$ cat config.mk
export PLATFORM = asap7
export DESIGN_NAME = fir_out_decimator_flat
export DESIGN_NICKNAME = d
export VERILOG_FILES = /design/src/rtl/fir_out_decimator_if.sv /design/src/rtl/fir_out_decimator.sv /design/src/flat_wrapper.sv
export SDC_FILE = /design/constraint.sdc
export NUM_CORES = 1
export LEC_CHECK = 0
export CAP_MARGIN = 5
export CORE_MARGIN = 1
export CORE_UTILIZATION = 50
export CORNER = TC
export DETAILED_ROUTE_END_ITERATION = 10
export DONT_BUFFER_PORTS = 1
export GPL_TIMING_DRIVEN = 0
export PLACE_DENSITY = 0.64
export SYNTH_ARGS = -nofsm -noshare
export SYNTH_HDL_FRONTEND = slang
export SYNTH_SLANG_ARGS = --single-unit
$ cat constraint.sdc
# times in ps, capacitances in fF
create_clock -name clk -period 495 [get_ports clk]
set_input_delay 99 -clock clk [delete_from_list [all_inputs] [get_ports clk]]
set_output_delay 99 -clock clk [all_outputs]
set_load 1 [all_outputs]
$ cat src/rtl/fir_out_decimator_if.sv
// fir_out_decimator_if: sample input strobe and decimated valid/ready output of fir_out_decimator.
interface fir_out_decimator_if #(parameter int DW = 16);
    logic [DW-1:0] din;
    logic          din_vld;
    logic [DW-1:0] out_data;
    logic          out_vld;
    logic          out_rdy;
    modport master(output din, din_vld, out_rdy, input out_data, out_vld);
    modport slave(input din, din_vld, out_rdy, output out_data, out_vld);
endinterface

$ cat src/rtl/fir_out_decimator.sv
// fir_out_decimator: averages every 2**DEC_LOG2 samples into a small valid/ready output FIFO.
// Define FIR_DEC_ROUND_EN to round half up instead of truncating the mean.
module fir_out_decimator #(
    parameter int DW       = 16,
    parameter int DEC_LOG2 = 2,
    parameter int FIFO_AW  = 2
) (
    input  logic                 clk,
    input  logic                 rst,
    input  logic                 clr,
    fir_out_decimator_if.slave   bus,
    output logic                 ovf,
    output logic [7:0]           drop_cnt
);
    localparam int N     = 1 << DEC_LOG2;
    localparam int AW    = DW + DEC_LOG2;
    localparam int DEPTH = 1 << FIFO_AW;

    logic [AW-1:0]       acc;
    logic [DEC_LOG2-1:0] phase;
    logic [DW-1:0]       mem [DEPTH];
    logic [FIFO_AW:0]    wptr, rptr;
    logic [AW-1:0]       sum, shifted;
    logic [DW-1:0]       result;
    logic                last, full, pop, drop;

    assign sum  = acc + AW'(bus.din);
    assign last = bus.din_vld && (phase == DEC_LOG2'(N - 1));
`ifdef FIR_DEC_ROUND_EN
    // Headroom holds: N*(2**DW-1) + N/2 still fits in AW bits and the mean stays <= 2**DW-1.
    assign shifted = (sum + AW'(N / 2)) >> DEC_LOG2;
`else
    assign shifted = sum >> DEC_LOG2;
`endif
    assign result = shifted[DW-1:0];

    assign full         = (wptr[FIFO_AW] != rptr[FIFO_AW]) && (wptr[FIFO_AW-1:0] == rptr[FIFO_AW-1:0]);
    assign bus.out_vld  = wptr != rptr;
    assign bus.out_data = mem[rptr[FIFO_AW-1:0]];
    assign pop          = bus.out_vld && bus.out_rdy;
    assign drop         = last && full && !pop;

    always_ff @(posedge clk or negedge rst) begin
        if (!rst) begin
            acc      <= '0;
            phase    <= '0;
            wptr     <= '0;
            rptr     <= '0;
            ovf      <= 1'b0;
            drop_cnt <= '0;
            for (int i = 0; i < DEPTH; i++) mem[i] <= '0;
        end else if (clr) begin
            acc      <= '0;
            phase    <= '0;
            wptr     <= '0;
            rptr     <= '0;
            ovf      <= 1'b0;
            drop_cnt <= '0;
            for (int i = 0; i < DEPTH; i++) mem[i] <= '0;
        end else begin
            if (bus.din_vld) begin
                acc   <= last ? '0 : sum;
                phase <= last ? '0 : phase + 1'b1;
            end
            // A pop in the same edge frees the head slot, so a full FIFO still accepts the push.
            if (last && (!full || pop)) begin
                mem[wptr[FIFO_AW-1:0]] <= result;
                wptr <= wptr + 1'b1;
            end
            if (pop) rptr <= rptr + 1'b1;
            if (drop) begin
                ovf      <= 1'b1;
                drop_cnt <= drop_cnt + {7'd0, drop_cnt != 8'hFF};
            end
        end
    end
endmodule

$ cat src/flat_wrapper.sv
// flat-port wrapper written by rule: the top's interface ports become plain ports
module fir_out_decimator_flat 
#(
    parameter int DW       = 16,
    parameter int DEC_LOG2 = 2,
    parameter int FIFO_AW  = 2
)
  (clk, rst, clr, ovf, drop_cnt, bus_din, bus_din_vld, bus_out_rdy, bus_out_data, bus_out_vld);
  fir_out_decimator_if #(.DW(DW)) bus_i ();
  input  logic clk;
  input  logic rst;
  input  logic clr;
  output logic ovf;
  output logic [7:0] drop_cnt;
  input wire logic [$bits(bus_i.din)-1:0] bus_din;
  input wire logic [$bits(bus_i.din_vld)-1:0] bus_din_vld;
  input wire logic [$bits(bus_i.out_rdy)-1:0] bus_out_rdy;
  output wire logic [$bits(bus_i.out_data)-1:0] bus_out_data;
  output wire logic [$bits(bus_i.out_vld)-1:0] bus_out_vld;
  assign bus_i.din = bus_din;
  assign bus_i.din_vld = bus_din_vld;
  assign bus_i.out_rdy = bus_out_rdy;
  assign bus_out_data = bus_i.out_data;
  assign bus_out_vld = bus_i.out_vld;
  fir_out_decimator #(.DW(DW), .DEC_LOG2(DEC_LOG2), .FIFO_AW(FIFO_AW)) u_core (.clk(clk), .rst(rst), .clr(clr), .bus(bus_i), .ovf(ovf), .drop_cnt(drop_cnt));
endmodule
==> After elaboration in Yosys (flattened, before gate mapping) <==
Cells that the tools add are included.
{ "word_totals": {"ff_bits": 99, "in_bits": 21, "wordCells": 61} }
{ "classes": {"bitwise_logic": 2, "addsub": 5, "magnitude_cmp": 3, "eq_ne": 5, "reduce_logical": 14, "n_mux": 22} }
{ "op_table": {"columns": ["op", "count"], "rows": [
  ["64-bit two-way mux", 2],
  ["64-bit bitwise mux", 1],
  ["18-bit two-way mux", 3],
  ["16-bit two-way mux", 3],
  ["16-bit binary-select mux with 2-bit select", 1],
  ["16-bit demux with 2-bit select", 1],
  ["18-bit by 16-bit adder with 18-bit output", 1],
  ["8-bit two-way mux", 2],
  ["3-bit two-way mux", 4],
  ["8-bit by 1-bit adder with 8-bit output", 1],
  ["8-bit != test, second input constant", 1],
  ["2-bit nonzero test", 4],
  ["1-bit logical AND", 7],
  ["3-bit by 1-bit adder with 3-bit output, second input constant", 2],
  ["3-bit greater-or-equal comparator, second input constant", 2],
  ["2-bit two-way mux", 3],
  ["2-bit NOT with 3-bit output", 2],
  ["3-bit by 1-bit less-than comparator with 1-bit output, second input constant", 1],
  ["3-bit != test", 1],
  ["2-bit by 1-bit adder with 2-bit output, second input constant", 1],
  ["2-bit == test", 1],
  ["2-bit == test, second input constant", 1],
  ["1-bit zero test", 2],
  ["1-bit two-way mux", 2],
  ["2 further kinds", 2]
]} }

==> Logic depth before layout (Yosys ltp) <==
{ "logic_depth": {"word_depth": 8, "depth_mapped": 12} }

==> Worst setup path before layout <==
Ideal clock, no wire load.
{ "synth_path": {"path_type": "input to register", "startpoint": "input bus_din[0]", "endpoint": "register u_core.mem[62] (netlist name)", "setup_slack_ps": 94.4, "t_arrival_ps": 373.5, "setup_ps": 27.1, "t_required_ps": 467.9, "stages": 10, "n_path_buf": 0, "cell_sequence": "AND2x2 > FAx1 > INVx1 > MAJx2 > AO211x2 > AO31x2 > AO221x1 > AO21x1 > XNOR2x2 > OAI22x1"} }
{ "synth_between": {"elab_chain_cells": 4} }
{ "synth_lines": {"columns": ["element", "line_no", "rtl"], "rows": [
  ["from (decl)", "flat_wrapper.sv:15", "input wire logic [$bits(bus_i.din)-1:0] bus_din;"],
  ["18-bit by 16-bit adder with 18-bit output", "fir_out_decimator.sv:27", "assign sum = acc + AW'(bus.din);"],
  ["64-bit bitwise mux", "fir_out_decimator.sv:67", "mem[wptr[FIFO_AW-1:0]] <= result;"],
  ["64-bit two-way mux", "fir_out_decimator.sv:66", "if (last && (!full || pop)) begin"],
  ["64-bit two-way mux", "fir_out_decimator.sv:52", "end else if (clr) begin"],
  ["to (signal, indexed assignment)", "fir_out_decimator.sv:67", null],
  ["to (decl)", "fir_out_decimator.sv:21", "logic [DW-1:0] mem [DEPTH];"]
]} }
Every way passes these cells. The select of a mux whose other input is x is not followed.
A chain may end at the register's enable or synchronous reset.

==> Final worst setup path <==
{ "layout_path": {"startpoint": "register u_core.acc[0]", "endpoint": "register u_core.mem[30] (netlist name)"} }
{ "layout_between": {"elab_chain_cells": 4} }
{ "layout_lines": {"columns": ["element", "line_no", "rtl"], "rows": [
  ["from (decl)", "fir_out_decimator.sv:19", "logic [AW-1:0] acc;"],
  ["from (signal assigned)", "fir_out_decimator.sv:62", "acc <= last ? '0 : sum;"],
  ["18-bit by 16-bit adder with 18-bit output", "fir_out_decimator.sv:27", null],
  ["64-bit bitwise mux", "fir_out_decimator.sv:67", null],
  ["64-bit two-way mux", "fir_out_decimator.sv:66", null],
  ["64-bit two-way mux", "fir_out_decimator.sv:52", null]
]} }
Every way passes these cells. The select of a mux whose other input is x is not followed.

==> metrics.md <==
| Metric | Value |
|---|---|
| WL M3 | 840 um |
| Synth cell types | 35 |
| Core area | 170 sq um |
| Worst-path fanout max | 5 |
| Die H | 15.2 um |
| Syn_area_per_cell | 0.150 sq um |
| CP peak stage delay | 76 ps |
| H-tree Lvls | 3 |
| Worst path top cell family by delay | compound AO/OA/AOI/OAI gates |
| Clock Tree Buf Depth | 2 |
| Pwr Total | 430 uW |
| Post-Place Setup Slack | 71.7 ps |
| Starting density of the core | 51.2% |
| DIE AREA | 231 sq um |
| Switching Fraction | 39.4% |
| Worst Path Required | 541 ps |
| Largest net degree at the start of global routing | 100 |
| Sink Count | 99 |
| Placed cell area | 94.1 sq um |
| Gr ovfl total | 0 |
| Seq pwr share | 34.7% |
| M4 wire length | 163 um |
| Power Density | 4480 nW/um^2 |
| DRC | 0 |
| Synth warn | 1 |
| Routed len/inst | 2.14 um |
| Peak Freq | 2390 MHz |
| CTS tree | built |
| CP endpoint kind | register |
| CP startpoint kind | register |
| Most frequent cells in the layout | 99 x DFFASRHQNx1, 99 x TIEHIx1, 74 x INVx1 |
| Synth Cell Area | 87.0 sq um |
| Design Area, Final | 96.0 sq um |
| Critical path class | register to register |
| RSZ-0062 raised after global routing | no |
| Detailed Routing Iterations Pass 1 | 4 |
| Async SR Flop Fraction | 100% |
| Post-Route Skew | 5.27 ps |
| Row Count | 48 |
| Final nets | 714 |
| Total Routing Usage GR | 9.12% |
| DRT M2 WL | 649 um |
| Clock Latency Late Sink | 67 ps |
| Clock-pin slew on the worst setup and hold paths | 28 ps |
| Area grow syn2layout | 10.3% |
| Max-slew headroom | 54.8% |
| Finish-stage setup viols | 0 |
| CP most frequent cell | INVx1 |
| Final non-filler cell total | 792 |
| Post-CTS Setup Bufs | 0 |
| First-pass GRT wire length | 2670 um |
| DP HPWL | 1260 um |
| WP buf/inv | 2 |
| #FFs+latches synth | 99 |
| Clock tree root buffer cell | BUFx4 |
| Internal | 261 uW |
| Vias per inst | 7.30 |
| Hold Path Class | primary input to async pin |
| Sequence of cells on the critical path | INVx1 -> AND2x2 -> FAx1 -> INVx1 -> MAJx2 -> AO211x2 -> AO31x2 -> AO221x1 -> AO21x1 -> XNOR2x2 -> OAI22x1 |
| Status | completed |
| Total wire length | 1690 um |
| TNS Setup | 0 ps |
| Worst Path Arrival | 464 ps |
| # fillers | 916 |
| Final setup margin | 77.3 ps |
| Total CTS buffers | 9 |
| Tcrit/Tclk final | 84.4% |
| I/O Pins | 47 |
| Main synth FF type | DFFASRHQNx1 |
| N_diodes | 0 |
| Fin. Hold Viols | 0 |
| Via count | 5785 |
| Comb pwr share | 33.1% |
| Slew Viols, Final | 0 |
| Vias in the first global route | 5205 |
| Min cycle time layout | 418 ps |
| Slowest cell on crit path | DFFASRHQNx1 |
| Worst vdd ir | 1.68 mV |
| Slew at the pin closest to its max-slew limit | 145 ps |
| Gpl congestion | 0.534 |
| Synth Instances | 582 |
| Share of cells above drive strength 1 | 25.4% |
| P_leak | 65.8 nW |
| ANT nets after route | 0 |
| Dpl cells | 776 |
| Max-Cap Viols | 0 |
| Seq/Total Area, Yosys | 43.1% |
| Clk pwr share | 32.1% |
| IO buf count | 0 |
| Die width | 15.2 um |
| Net Sw Power | 169 uW |
| 1st-iter DRT viols | 133 |
## path summary, 6_finish.rpt
| kind | from | endpoint | slack, ps | cells after the start |
|---|---|---|---|---|
| worst min-delay path | rst | u_core.drop_cnt[5] | 7 | 0 |
| min in group clk | bus_din_vld | u_core.acc[0] | 37 | 2 |
| worst min register to register | u_core.mem[0] | u_core.mem[0] | 56 | 1 |
| worst max-delay path | u_core.acc[0] | u_core.mem[30] | 77 | 11 |
| max in group asynchronous | rst | u_core.mem[57] | 440 | 0 |
| worst max register to register | u_core.acc[0] | u_core.mem[30] | 77 | 11 |
## power by group through the flow
stage	logic (mW)	registers (mW)	clock network, mW
after global placement	0.141	0.154	0
after CTS	0.142	0.149	0.141
final	0.143	0.149	0.138
after global routing	0.149	0.150	0.147
after floorplan	0.126	0.153	0
after detailed placement	0.142	0.154	0
## metrics by stage
stage / util (%) / hold slack [ps]
after floorplan: - / 55.3
after global placement: 55.3 / 56.9
after detailed placement: 55.3 / 57.3
after CTS: 56.4 / 2.59
after global routing: 56.4 / 2.83
final: 56.4 / 7.25
## timing repair
action	4_1_cts	5_1_grt
resized for setup	0	0
endpoints found under the hold margin	0	10
hold buffers	0	1
## final cells by class
cell class / instances / area (sq um) / share of cell area (%)
Buffer: 36 / 2.78 / 2.90
Clock buffer: 13 / 1.57 / 1.64
Clock inverter: 2 / 0.204 / 0.213
Inverter: 74 / 3.24 / 3.37
Multi-Input combinational cell: 372 / 43.4 / 45.3
Sequential cell: 99 / 37.5 / 39.1
Tap cell: 96 / 2.80 / 2.92
Tie cell: 99 / 4.33 / 4.51
Timing Repair Buffer: 1 / 0.0729 / 0.0760
## state kept, by name (all words and copies together), names as in the netlist
register         cells
u_core.wptr          3
u_core.drop_cnt      8
u_core.phase         2
u_core.ovf           1
u_core.acc          18
u_core.mem          64
u_core.rptr          3
## Yosys cell counts, types with 2 or more instances
cell type	n	area, sq um
DFFASRHQNx1	99	37.5
XNOR2x2	30	4.81
OR4x1	7	0.714
AO211x2	3	0.700
OAI22x1	73	10.6
AO32x1	6	0.700
AND2x2	29	2.54
AOI21x1	4	0.467
XNOR2x1	2	0.350
AND3x1	13	1.14
AO22x1	9	1.18
NOR2x1	25	2.19
OAI21x1	9	1.05
INVx1	74	3.24
NAND3x1	4	0.642
XOR2x2	5	0.802
BUFx6f	2	0.292
OA21x2	9	0.919
OR2x2	12	1.05
AO21x1	46	4.02
OA211x2	25	2.92
MAJx2	8	1.05
OR3x1	9	0.787
AO221x1	4	0.583
NAND2x1	33	2.89
BUFx2	33	2.41
## kinds of logic after synthesis
| family | count (synthesis) | share of synthesized area [%] |
|---|---|---|
| other | 1 | 0.0503 |
| adders and majority gates | 9 | 1.44 |
| and+or+nand+nor | 133 | 13.8 |
| AOI/OAI and AO/OA | 193 | 27.8 |
| xor gates and xnor gates | 37 | 6.85 |
| DFF | 99 | 43.1 |
| buffers and inverters | 110 | 6.92 |
## routing by layer
metal	vias up	GRT usage [%]	part of all wire (%)
M5	0	2.27	2.4
M2	3296	21.6	38
M3	321	18.2	50
M1	2132	-	-
M4	36	2.54	9.6
M6	0	0	0
M7	-	0	0
No activity file was read; power rests on OpenSTA's default activity.
